## config.mk

```make
export PLATFORM = asap7
export DESIGN_NAME = tone_gen_multi
export DESIGN_NICKNAME = d
export VERILOG_FILES = /design/src/rtl/tone_gen_multi.sv
export SDC_FILE = /design/constraint.sdc
export NUM_CORES = 1
export LEC_CHECK = 0
export ABC_AREA = 0
export BUFFER_PORTS_ARGS = -buffer_cell BUFx2_ASAP7_75t_R
export CORE_UTILIZATION = 50
export CORNER = TC
export DETAILED_ROUTE_END_ITERATION = 8
export PLACE_DENSITY = 0.71
export SETUP_SLACK_MARGIN = 10.0
export SYNTH_ARGS = -nofsm -noshare
export SYNTH_HDL_FRONTEND = slang
export SYNTH_SLANG_ARGS = --single-unit
```

## constraint.sdc

```tcl
# times in ps, capacitances in fF
create_clock -name clk -period 403 [get_ports clk]
set_clock_uncertainty 20 [all_clocks]
set_input_delay 60.45 -clock clk [delete_from_list [all_inputs] [get_ports clk]]
set_output_delay 60.45 -clock clk [all_outputs]
set_load 2 [all_outputs]
```

## src/rtl/tone_gen_multi.sv

```systemverilog
// Multi-channel square-wave generator with a shared timebase tick.
// Divisor writes are double-buffered and land on half-period boundaries.
module tone_gen_multi #(
    parameter int CH       = 4,
    parameter int DW       = 11,
    parameter int TICK_DIV = 50000,
    parameter int CW       = (CH > 1) ? $clog2(CH) : 1
) (
    input  logic          clk,
    input  logic          rst,
    input  logic          sync,
    input  logic          wr_en,
    input  logic [CW-1:0] wr_ch,
    input  logic [DW-1:0] wr_div,
    output logic [CH-1:0] pend,
    output logic [CH-1:0] tone,
    output logic          tick_1khz
);

    localparam int TW = (TICK_DIV > 1) ? $clog2(TICK_DIV) : 1;
    localparam logic [TW-1:0] TC_LAST = TW'(TICK_DIV - 1);

    logic [DW-1:0] cnt_q     [CH];
    logic [DW-1:0] div_cur_q [CH];
    logic [DW-1:0] div_nxt_q [CH];
    logic [DW-1:0] cnt_d     [CH];
    logic [DW-1:0] div_cur_d [CH];
    logic [DW-1:0] div_nxt_d [CH];
    logic [CH-1:0] pend_d;
    logic [CH-1:0] tone_d;
    logic [CH-1:0] wr_hit;
    logic [CH-1:0] bnd;

    logic [TW-1:0] tc;

    // decode the write strobe; selects >= CH match nothing
    always_comb begin
        for (int i = 0; i < CH; i++) begin
            wr_hit[i] = wr_en && (wr_ch == CW'(i));
        end
    end

    // half-period boundary: running channel at its last count
    always_comb begin
        for (int i = 0; i < CH; i++) begin
            bnd[i] = (div_cur_q[i] != '0) &&
                     (cnt_q[i] == div_cur_q[i] - DW'(1));
        end
    end

    // per-channel next state from pre-edge register values
    always_comb begin
        for (int i = 0; i < CH; i++) begin
            cnt_d[i]     = cnt_q[i];
            div_cur_d[i] = div_cur_q[i];
            div_nxt_d[i] = div_nxt_q[i];
            pend_d[i]    = pend[i];
            tone_d[i]    = tone[i];

            if (sync) begin
                cnt_d[i]  = '0;
                tone_d[i] = 1'b0;
                if (pend[i]) begin
                    div_cur_d[i] = div_nxt_q[i];
                    pend_d[i]    = 1'b0;
                end
            end else if (div_cur_q[i] == '0) begin
                cnt_d[i]  = '0;
                tone_d[i] = 1'b0;
                if (pend[i]) begin
                    div_cur_d[i] = div_nxt_q[i];
                    pend_d[i]    = 1'b0;
                end
            end else if (bnd[i]) begin
                cnt_d[i] = '0;
                if (pend[i]) begin
                    div_cur_d[i] = div_nxt_q[i];
                    pend_d[i]    = 1'b0;
                    if (div_nxt_q[i] == '0) begin
                        tone_d[i] = 1'b0;
                    end else begin
                        tone_d[i] = ~tone[i];
                    end
                end else begin
                    tone_d[i] = ~tone[i];
                end
            end else begin
                cnt_d[i] = cnt_q[i] + DW'(1);
            end

            // a write always lands in the buffer, even at a boundary
            if (wr_hit[i]) begin
                div_nxt_d[i] = wr_div;
                pend_d[i]    = 1'b1;
            end
        end
    end

    // channel state registers
    always_ff @(posedge clk) begin
        if (rst) begin
            for (int i = 0; i < CH; i++) begin
                cnt_q[i]     <= '0;
                div_cur_q[i] <= '0;
                div_nxt_q[i] <= '0;
            end
            pend <= '0;
            tone <= '0;
        end else begin
            for (int i = 0; i < CH; i++) begin
                cnt_q[i]     <= cnt_d[i];
                div_cur_q[i] <= div_cur_d[i];
                div_nxt_q[i] <= div_nxt_d[i];
            end
            pend <= pend_d;
            tone <= tone_d;
        end
    end

    // free-running timebase with a registered one-cycle tick
    always_ff @(posedge clk) begin
        if (rst) begin
            tc        <= '0;
            tick_1khz <= 1'b0;
        end else begin
            tick_1khz <= (tc == TC_LAST);
            if (tc == TC_LAST) begin
                tc <= '0;
            end else begin
                tc <= tc + TW'(1);
            end
        end
    end

endmodule

```

==> results of run 1 <==
-- worst paths after layout --
| check | startpoint | to | slack (ps) | cells past startpoint |
|---|---|---|---|---|
| max reg2reg | div_cur_q[0][3] | div_cur_q[0][6] | 18 | 8 |
| min | rst | div_cur_q[3][8] | 10 | 3 |
| max | div_cur_q[0][3] | div_cur_q[0][6] | 18 | 8 |
| min reg2reg | div_nxt_q[0][8] | div_cur_q[0][8] | 34 | 1 |
-- metal layers --
metal,vias up,track usage
M2,4079,0.189
M7,-,0
M1,3027,-
M5,0,0.0205
M3,272,0.168
M4,30,0.0180
M6,0,0
-- logic make-up after synthesis --
logic type | share of synthesized area
buffers and inverters | 0.0452
and+or+nand+nor | 0.266
DFF | 0.398
xor gates and xnor gates | 0.0879
AOI/OAI and AO/OA | 0.203
-- final cells by class --
| class | instances | area (um2) | share of cell area |
|---|---|---|---|
| clock buffers | 18 | 3.81 | 0.0300 |
| repair buffers | 65 | 5.15 | 0.0406 |
| flip-flops and latches | 157 | 45.8 | 0.361 |
| inverters | 44 | 1.92 | 0.0152 |
| clock inverters | 13 | 2.48 | 0.0195 |
| multi-input cells | 584 | 64.5 | 0.509 |
| well taps | 110 | 3.21 | 0.0253 |
-- power groups by stage --
| stage | Clock [mW] | Combinational (mW) | Sequential [mW] |
|---|---|---|---|
| after floorplan | 0 | 0.151 | 0.517 |
| after global placement | 0 | 0.166 | 0.519 |
| after detailed placement | 0 | 0.169 | 0.519 |
| after CTS | 0.429 | 0.172 | 0.503 |
| after global routing | 0.444 | 0.182 | 0.504 |
| final | 0.425 | 0.175 | 0.503 |
-- flip-flops by register name, indices dropped and copies added, names as in the netlist --
name,cells
cnt_q,44
div_cur_q,44
div_nxt_q,44
pend,4
tc,16
tick_1khz,1
tone,4
-- worst register-to-register path, delay by kind of cell (launching register included) --
family | cells | stage delay (ps)
and+or+nand+nor | 4 | 185
xor gates and xnor gates | 1 | 41
AOI/OAI and AO/OA | 2 | 35
DFF | 1 | 62
buffers and inverters | 1 | 35
-- placed cells by master (no fill, tap or decap), types with 2 or more instances in the layout --
cell | synthesis | routed
AND2x2 | 19 | 19
AND3x1 | 66 | 65
AND4x1 | 28 | 26
AND4x2 | 0 | 2
AND5x1 | 17 | 17
AO21x1 | 32 | 32
AO31x2 | 4 | 4
AOI211x1 | 24 | 24
AOI21x1 | 35 | 35
BUFx10 | 0 | 16
BUFx2 | 34 | 37
BUFx3 | 8 | 28
CKINVDCx5p33 | 0 | 3
DFFHQNx1 | 157 | 156
INVx1 | 44 | 44
INVx5 | 0 | 3
INVx6 | 0 | 4
NAND2x1 | 90 | 90
NAND3x1 | 4 | 4
NOR2x1 | 23 | 22
NOR2x2 | 1 | 3
NOR3x1 | 4 | 4
OA211x2 | 48 | 48
OA21x2 | 27 | 27
OA31x2 | 3 | 4
OAI21x1 | 13 | 13
OR2x2 | 19 | 19
OR3x1 | 39 | 39
OR4x1 | 14 | 14
OR5x1 | 4 | 4
XNOR2x2 | 35 | 35
XOR2x2 | 27 | 27
-- what timing repair did --
action | CTS | global route
endpoints found under the hold margin | 55 | 0
setup endpoints to repair | 8 | 36
pin swaps | 1 | 1
cloned | 1 | 1
resized for setup | 1 | 5
hold buffers | 12 | 0
==> metrics.md, run 1 <==
| Metric | Value |
|---|---|
| Effective utilization at floorplan | `0.512` |
| Avg Cell Area, Syn | `around 0.14 um2` |
| Largest net degree at the start of global routing | `47` |
| Clock share of power | `0.385` |
| Data required, critical path | `between 400 and 500 ps` |
| Slew @ Worst Pin | `approximately 200 ps` |
| Dpl ws | `roughly 15 ps` |
| Top cells by count, synth | `157 x DFFHQNx1, 90 x NAND2x1, 66 x AND3x1` |
| Unrepaired setup endpoints after global routing | `no` |
| Clock root buffer | `BUFx4` |
| # IOs | `26` |
| Grt total ovfl | `0` |
| Startpoint types | `flop` |
| Post-Place Cells | `between 900 and 1000` |
| Synthesized instance count | `826` |
| Hold Path Class | `in -> reg` |
| Total Wirelength | `approximately 2.0 mm` |
| Share of cells above drive strength 1 | `0.326` |
| Fillers | `~1000` |
| Setup WS post-layout | `~18 ps` |
| Power Total | `~1.1 mW` |
| Htree depth | `4` |
| Clock-pin transition on the worst setup and hold timing paths | `around 17 ps` |
| Relative slew margins | `0.378` |
| Num rows | `55` |
| Count leader, synth | `DFFHQNx1` |
| Die Ht | `approximately 17 um` |
| Sequential fraction of the synthesis area | `0.398` |
| Max Cap Viol | `0` |
| M3 routed WL | `between 1 and 1.5 mm` |
| Post-synthesis async set-or-reset flop share | `0` |
| Crit-path max cell delay | `between 60 and 70 ps` |
| #FFs+latches synth | `approximately 160` |
| Drc violations | `0` |
| PortBufs | `25` |
| Vias in the first global route | `roughly 7000` |
| Clock Sinks | `roughly 160` |
| Psw | `306 uW` |
| Post-synth top area cell | `DFFHQNx1` |
| M2 wire length | `approximately 800 um` |
| GPL Wtd Cong | `just under 0.6` |
| Status | `complete, no violations` |
| Ys Warns | `1` |
| Die area | `roughly 290 um2` |
| First-pass GRT wire length | `about 3.3 mm` |
| Crit end category | `flop` |
| Top cell type's share of synthesized area | `0.398` |
| Clock Latency Late Sink | `between 80 and 90 ps` |
| Period minus WS final | `between 300 and 400 ps` |
| Synth Flop Type | `DFFHQNx1` |
| Power Density | `8690 mW/mm2` |
| M4 Routed Length | `108 um` |
| DRT iter0 DRCs | `~230` |
| Placed cell areas | `roughly 120 um2` |
| Inserted Clock Buffers | `17` |
| Non-Filler Instances | `~990` |
| Core area | `~220 um2` |
| Max Slew Vio Count | `0` |
| Drt pass-1 iters | `4` |
| Syn Nets | `between 800 and 900` |
| CP max FO | `11` |
| Synth area leaders | `DFFHQNx1 40%, NAND2x1 6.8%, AND3x1 5.0%, XNOR2x2 4.9%, OA211x2 4.9%` |
| Seq pwr share | `0.456` |
| Post-Syn Area | `about 120 um2` |
| F_max | `about 2.6 GHz` |
| Logic pwr share | `0.158` |
| Internal | `roughly 800 uW` |
| Max VDD drop | `between 4000 and 5000 uV` |
| CP Buf/Inv Count | `1` |
| Worst setup path class | `reg -> reg` |
| Crit-path leading delay family | `simple AND/OR/NAND/NOR gates` |
| CP arrival | `around 440 ps` |
| Switching fraction of total power | `0.278` |
| Fin crit share | `0.956` |
| Top layer in use | `M5` |
| Critical Path Slowest Stage Cell | `DFFHQNx1` |
| Area added between synthesis and finish | `10.3%` |
| Post-route cell area | `about 130 um2` |
| Post-CTS setup buffer count | `0` |
| DIE WIDTH | `roughly 17 um` |
| Setup TNS | `0 ps` |
| Crit-path cells | `AND4x2 > AND4x1 > XNOR2x2 > OR4x1 > OR3x1 > OAI21x1 > BUFx3 > AOI21x1` |
| CTS tree | `built` |
| Cell variety after synth | `34` |
| Post-DP HPWL | `approximately 1.5 mm` |
| Net count reported at finish | `~890` |
| Final core occ | `0.565` |
| Remaining antenna violation count | `0` |
| Vias per cell | `~7.5` |
| Final Setup Violations | `0` |
| Hold Fails Final Rpt | `0` |
| Total Routing Usage GR | `0.0816` |
| WHS | `~10 ps` |
| Drt wl/cell | `between 1.5 and 2 um` |
| Vias | `about 7400` |
| Max clock buf depth | `2` |
| Leakage | `about 110 nW` |
| # diodes | `0` |
Power figures use the tool's default switching activity.
==> run 2, diff against run 1 <==
--- a/config.mk
+++ b/config.mk
@@ -7,10 +7,11 @@
 export LEC_CHECK = 0
 export ABC_AREA = 0
 export BUFFER_PORTS_ARGS = -buffer_cell BUFx2_ASAP7_75t_R
-export CORE_UTILIZATION = 50
+export CORE_ASPECT_RATIO = 2
+export CORE_UTILIZATION = 56
 export CORNER = TC
 export DETAILED_ROUTE_END_ITERATION = 8
-export PLACE_DENSITY = 0.71
+export PLACE_DENSITY = 0.78
 export SETUP_SLACK_MARGIN = 10.0
 export SYNTH_ARGS = -nofsm -noshare
 export SYNTH_HDL_FRONTEND = slang
==> run 2 against run 1 <==
  * Via count shrank 0.39%
  * Final area rose by 0.46%
  * Count of clock-buffer cells in the layout grew 3
  * Sequential share of layout area is 0.18 points lower
  * Register-to-register slack better by 4 ps
  * Cell count grew 3.8%
  * Setup slack improved by 3.9 ps
  * Routed wire length grew 5.2%
  * Global-route usage is 1.3 points higher
==> metrics.md, run 2 (synthesized netlist as in run 1, its figures left out) <==
| Metric | Value |
|---|---|
| Final Setup Violations | `0` |
| DRT iter0 DRCs | `201` |
| Max Cap Viol | `0` |
| Data required, critical path | `between 400 and 500 ps` |
| Drc violations | `0` |
| Power Total | `1.11 mW` |
| Area added between synthesis and finish | `10.8%` |
| Grt total ovfl | `0` |
| GPL Wtd Cong | `around 0.54` |
| M2 Resource Use GR | `0.170` |
| Post-DP HPWL | `around 1.6 mm` |
| Net count reported at finish | `roughly 890` |
| Post-route cell area | `approximately 130 um2` |
| M4 Track Usage GR | `0.0226` |
| Crit end category | `flop` |
| Slew @ Worst Pin | `between 150 and 200 ps` |
| Fin crit share | `0.946` |
| Commonest non-fill, non-tap cell in the layout | `DFFHQNx1` |
| Leakage | `114 nW` |
| Share of cells above drive strength 1 | `0.327` |
| Htree depth | `4` |
| Grt M3 use | `0.233` |
| Effective utilization at floorplan | `0.570` |
| Num rows | `74` |
| Die area | `around 270 um2` |
| Biggest registers after layout | `cnt_q: 44 flops, div_cur_q: 44 flops, div_nxt_q: 44 flops` |
| Clock-pin transition on the worst setup and hold timing paths | `~17 ps` |
| Hold Path Class | `in -> reg` |
| Worst setup path class | `reg -> reg` |
| Commonest non-fill, non-tap cells in the layout | `157 x DFFHQNx1, 90 x NAND2x1, 65 x AND3x1` |
| Largest net degree at the start of global routing | `49` |
| Max Slew Vio Count | `0` |
| Remaining antenna violation count | `0` |
| Inserted Clock Buffers | `17` |
| Period minus WS final | `around 380 ps` |
| CP max FO | `11` |
| Drt pass-1 iters | `3` |
| Total Routing Usage GR | `0.0945` |
| F_max | `2.62 GHz` |
| GR peak layer | `M3` |
| Clock root buffer | `BUFx4` |
| # IOs | `26` |
| Power Density | `8700 mW/mm2` |
| Placed cell areas | `between 100 and 150 um2` |
| # diodes | `0` |
| Drt wl/cell | `between 2 and 2.5 um` |
| Vias | `about 7400` |
| Vias per cell | `between 7 and 8` |
| Unrepaired setup endpoints after global routing | `no` |
| Hold Fails Final Rpt | `0` |
| Status | `complete, no violations` |
| Total Wirelength | `between 2 and 2.5 mm` |
| Relative slew margins | `0.392` |
| Startpoint types | `flop` |
| Max VDD drop | `around 3800 uV` |
| CTS tree | `built` |
| Core area | `slightly above 200 um2` |
| DIE WIDTH | `~12 um` |
| Setup TNS | `0 ps` |
| Vias in the first global route | `approximately 7300` |
| First-pass GRT wire length | `about 3.4 mm` |
| Fillers | `968` |
| Clock Sinks | `between 150 and 200` |
| CP arrival | `around 430 ps` |
| Die Ht | `22.3 um` |
| PortBufs | `25` |
| Clock Latency Late Sink | `roughly 86 ps` |
| Max clock buf depth | `2` |
## run 2: through the flow
step	util	hold slack [ps]	setup WS (ps)	instances
floorplan	-	35.5	15.5	826
global placement	0.596	37.4	20.2	983
detailed placement	0.596	38.2	15.6	983
CTS	0.629	4.67	11.5	1026
global route	0.632	3.40	10.8	1029
finish	0.632	9.30	21.6	1029
## run 2: layout make-up
cell class                      count  area [um2]  share of cell area
Clock buffer                       21        4.18              0.0328
Clock inverter                     11        1.59              0.0125
Inverter                           44        1.92              0.0151
Multi-Input combinational cell    584        64.6               0.507
Sequential cell                   157        45.8               0.359
Tap cell                          148        4.32              0.0339
Timing Repair Buffer               64        5.07              0.0398
## run 2: routing by layer
| layer | vias to the layer above | wire [um] | share of wire |
|---|---|---|---|
| M1 | 3026 | - | - |
| M2 | 4095 | 667 | 0.32 |
| M3 | 231 | 1270 | 0.61 |
| M4 | 27 | 99 | 0.048 |
| M5 | 0 | 34 | 0.016 |
| M6 | 0 | 0 | 0 |
| M7 | - | 0 | 0 |
## run 2: worst max-delay path, cell delays in order (launching register included)
cell,delay [ps]
DFFHQNx1,75
AND3x1,51
AND3x1,32
XNOR2x2,35
OA211x2,38
AND5x1,32
BUFx3,31
OA21x2,29
AOI211x1,14
## run 2: report_power, final
part | switching [mW] | total [mW] | internal [mW]
Clock | 0.197 | 0.429 | 0.232
Sequential | 0.0192 | 0.504 | 0.485
Combinational | 0.0844 | 0.175 | 0.0906
## run 2: final timing paths
| path | startpoint | to | slack (ps) | cells past startpoint |
|---|---|---|---|---|
| worst min register to register | div_nxt_q[0][6] | div_cur_q[0][6] | 34 | 1 |
| worst max register to register | div_cur_q[1][2] | div_cur_q[1][10] | 22 | 8 |
| worst max-delay path | div_cur_q[1][2] | div_cur_q[1][10] | 22 | 8 |
| worst min-delay path | rst | tone[3] | 9 | 3 |
## run 2: repair_timing
item | 4_1_cts | 5_1_grt
setup buffers | 0 | 1
hold buffers | 11 | 0
pin swaps | 1 | 2
gates cloned | 0 | 2
hold endpoints to repair | 44 | 0
setup endpoints to repair | 8 | 43
gates resized for setup | 1 | 6
==> run 3, diff against run 2 <==
--- a/config.mk
+++ b/config.mk
@@ -8,10 +8,12 @@
 export ABC_AREA = 0
 export BUFFER_PORTS_ARGS = -buffer_cell BUFx2_ASAP7_75t_R
 export CORE_ASPECT_RATIO = 2
+export CORE_MARGIN = 1
 export CORE_UTILIZATION = 56
 export CORNER = TC
 export DETAILED_ROUTE_END_ITERATION = 8
-export PLACE_DENSITY = 0.78
+export PLACE_DENSITY = 0.81
+export RECOVER_POWER = 50
 export SETUP_SLACK_MARGIN = 10.0
 export SYNTH_ARGS = -nofsm -noshare
 export SYNTH_HDL_FRONTEND = slang
==> run 3 against run 2 <==
  * Die area did not move
  * Sequential cell count unchanged
  * Non-clock buffer count up 10
  * Clock power grew 6.8%
  * Hold slack worse by 4.7 ps
  * Utilization grew 0.30 points
  * Critical endpoint is now div_cur_q[3][10]
  * Highest routed layer unchanged
==> metrics.md, run 3 (synthesized netlist as in run 1, its figures left out) <==
| Metric | Value |
|---|---|
| Drt wl/cell | `about 1.9 um` |
| Status | `complete, no violations` |
| Inserted Clock Buffers | `17` |
| M4 Routed Length | `slightly below 90 um` |
| Clock root buffer | `BUFx4` |
| F_max | `around 2.6 GHz` |
| Vias per cell | `around 7.2` |
| Fillers | `about 1000` |
| Fin crit share | `0.957` |
| Crit end category | `flop` |
| Commonest non-fill, non-tap cells in the layout | `157 x DFFHQNx1, 90 x NAND2x1, 66 x AND3x1` |
| Clock share of power | `0.402` |
| Grt total ovfl | `0` |
| M2 wire length | `approximately 670 um` |
| Total Routing Usage GR | `0.0909` |
| Hold Path Class | `in -> reg` |
| Biggest registers after layout | `cnt_q: 44 flops, div_cur_q: 44 flops, div_nxt_q: 44 flops` |
| Startpoint types | `flop` |
| Vias in the first global route | `6991` |
| Total Wirelength | `between 2 and 2.5 mm` |
| CP max FO | `6` |
| Leakage | `116 nW` |
| Max Cap Viol | `0` |
| Max clock buf depth | `2` |
| Drt pass-1 iters | `6` |
| WHS | `approximately 4.6 ps` |
| Core area | `roughly 200 um2` |
| Area added between synthesis and finish | `11.3%` |
| Final Setup Violations | `0` |
| Final core occ | `0.635` |
| Clock Sinks | `157` |
| Power Density | `about 8900 mW/mm2` |
| Period minus WS final | `approximately 390 ps` |
| Net count reported at finish | `slightly below 900` |
| DIE WIDTH | `12.1 um` |
| Power Total | `about 1.1 mW` |
| GPL Wtd Cong | `0.533` |
| # diodes | `0` |
| CTS tree | `built` |
| Commonest non-fill, non-tap cell in the layout | `DFFHQNx1` |
| Internal | `around 850 uW` |
| Top layer in use | `M5` |
| Slew @ Worst Pin | `222 ps` |
| Seq pwr share | `0.441` |
| Post-CTS setup buffer count | `0` |
| PortBufs | `25` |
| Htree depth | `4` |
| Die Ht | `approximately 22 um` |
| Num rows | `74` |
| Max Slew Vio Count | `0` |
| First-pass GRT wire length | `about 3.2 mm` |
| DRT iter0 DRCs | `approximately 140` |
| Switching fraction of total power | `0.257` |
| Clock-pin transition on the worst setup and hold timing paths | `~16 ps` |
| Logic pwr share | `0.157` |
| # IOs | `26` |
| Die area | `270 um2` |
| Remaining antenna violation count | `0` |
| Relative slew margins | `0.306` |
| Max VDD drop | `roughly 4300 uV` |
| CP arrival | `around 430 ps` |
| Effective utilization at floorplan | `0.570` |
| Vias | `between 7000 and 8000` |
| Psw | `between 200 and 300 uW` |
| Largest net degree at the start of global routing | `50` |
| M3 routed WL | `1.21 mm` |
| Clock Latency Late Sink | `86 ps` |
| Post-DP HPWL | `1.48 mm` |
| Unrepaired setup endpoints after global routing | `no` |
| Drc violations | `0` |
| Worst setup path class | `reg -> reg` |
| Setup TNS | `0 ps` |
| Share of cells above drive strength 1 | `0.329` |
| Hold Fails Final Rpt | `0` |
| Data required, critical path | `around 450 ps` |
-- run 3: cell count changes in the layout (fill, tap and decap cells not counted), moves of 2 or more --
cell	previous run	this run
BUFx2	36	45
BUFx24	0	3
BUFx10	20	16
BUFx3	28	31
NOR2x1	21	23
INVx5	6	3
NOR2x2	4	2
INVx3	1	4
-- run 3: worst max-delay path, stage by stage (launching register included) --
cell and delay, ps:
DFFHQNx1 53, BUFx2 27, XNOR2x2 36, OR4x1 37, AO32x1 31, OR5x1 66
OA31x2 46, OA21x2 32, AOI211x1 14
-- run 3: path summary, 6_finish.rpt --
| check | from | to | slack [ps] | depth (start not counted) |
|---|---|---|---|---|
| max | div_cur_q[3][2] | div_cur_q[3][10] | 17 | 8 |
| min | rst | tone[3] | 5 | 3 |
| max reg2reg | div_cur_q[3][2] | div_cur_q[3][10] | 17 | 8 |
| min reg2reg | div_nxt_q[0][3] | div_cur_q[0][3] | 36 | 1 |
-- run 3: per-stage QoR --
| step | setup WS (ps) | area, um2 | std cells |
|---|---|---|---|
| after global routing | 7.43 | 128 | 1039 |
| after detailed placement | 16.6 | 121 | 994 |
| after global placement | 18.9 | 121 | 994 |
| after CTS | 11.7 | 128 | 1037 |
| after floorplan | 15.5 | 115 | 826 |
| final | 17.4 | 128 | 1039 |
-- run 3: cell type report --
class | count | area (um2) | share of cell area
Timing Repair Buffer | 74 | 5.85 | 0.0456
Sequential cell | 157 | 45.8 | 0.357
Clock buffer | 23 | 4.94 | 0.0386
Tap cell | 148 | 4.32 | 0.0337
Inverter | 44 | 1.92 | 0.0150
Clock inverter | 9 | 0.831 | 0.00649
Multi-Input combinational cell | 584 | 64.4 | 0.503
-- run 3: layer usage --
| layer | track usage | up-vias |
|---|---|---|
| M1 | - | 3047 |
| M2 | 0.167 | 4117 |
| M3 | 0.220 | 233 |
| M4 | 0.0215 | 40 |
| M5 | 0.0251 | 0 |
| M6 | 0 | 0 |
| M7 | 0 | - |
-- run 3: timing repair --
action,CTS,global route
gates resized for setup,0,3
hold buffers,11,0
endpoints found under the setup margin,2,18
gates cloned,0,2
endpoints found under the hold margin,44,0
pin swaps,1,2
-- run 3: power by group through the flow --
stage	registers (mW)	logic, mW	clock network (mW)
after floorplan	0.517	0.151	0
after global placement	0.518	0.172	0
after detailed placement	0.518	0.174	0
after CTS	0.503	0.176	0.461
after global routing	0.503	0.186	0.475
final	0.503	0.179	0.458
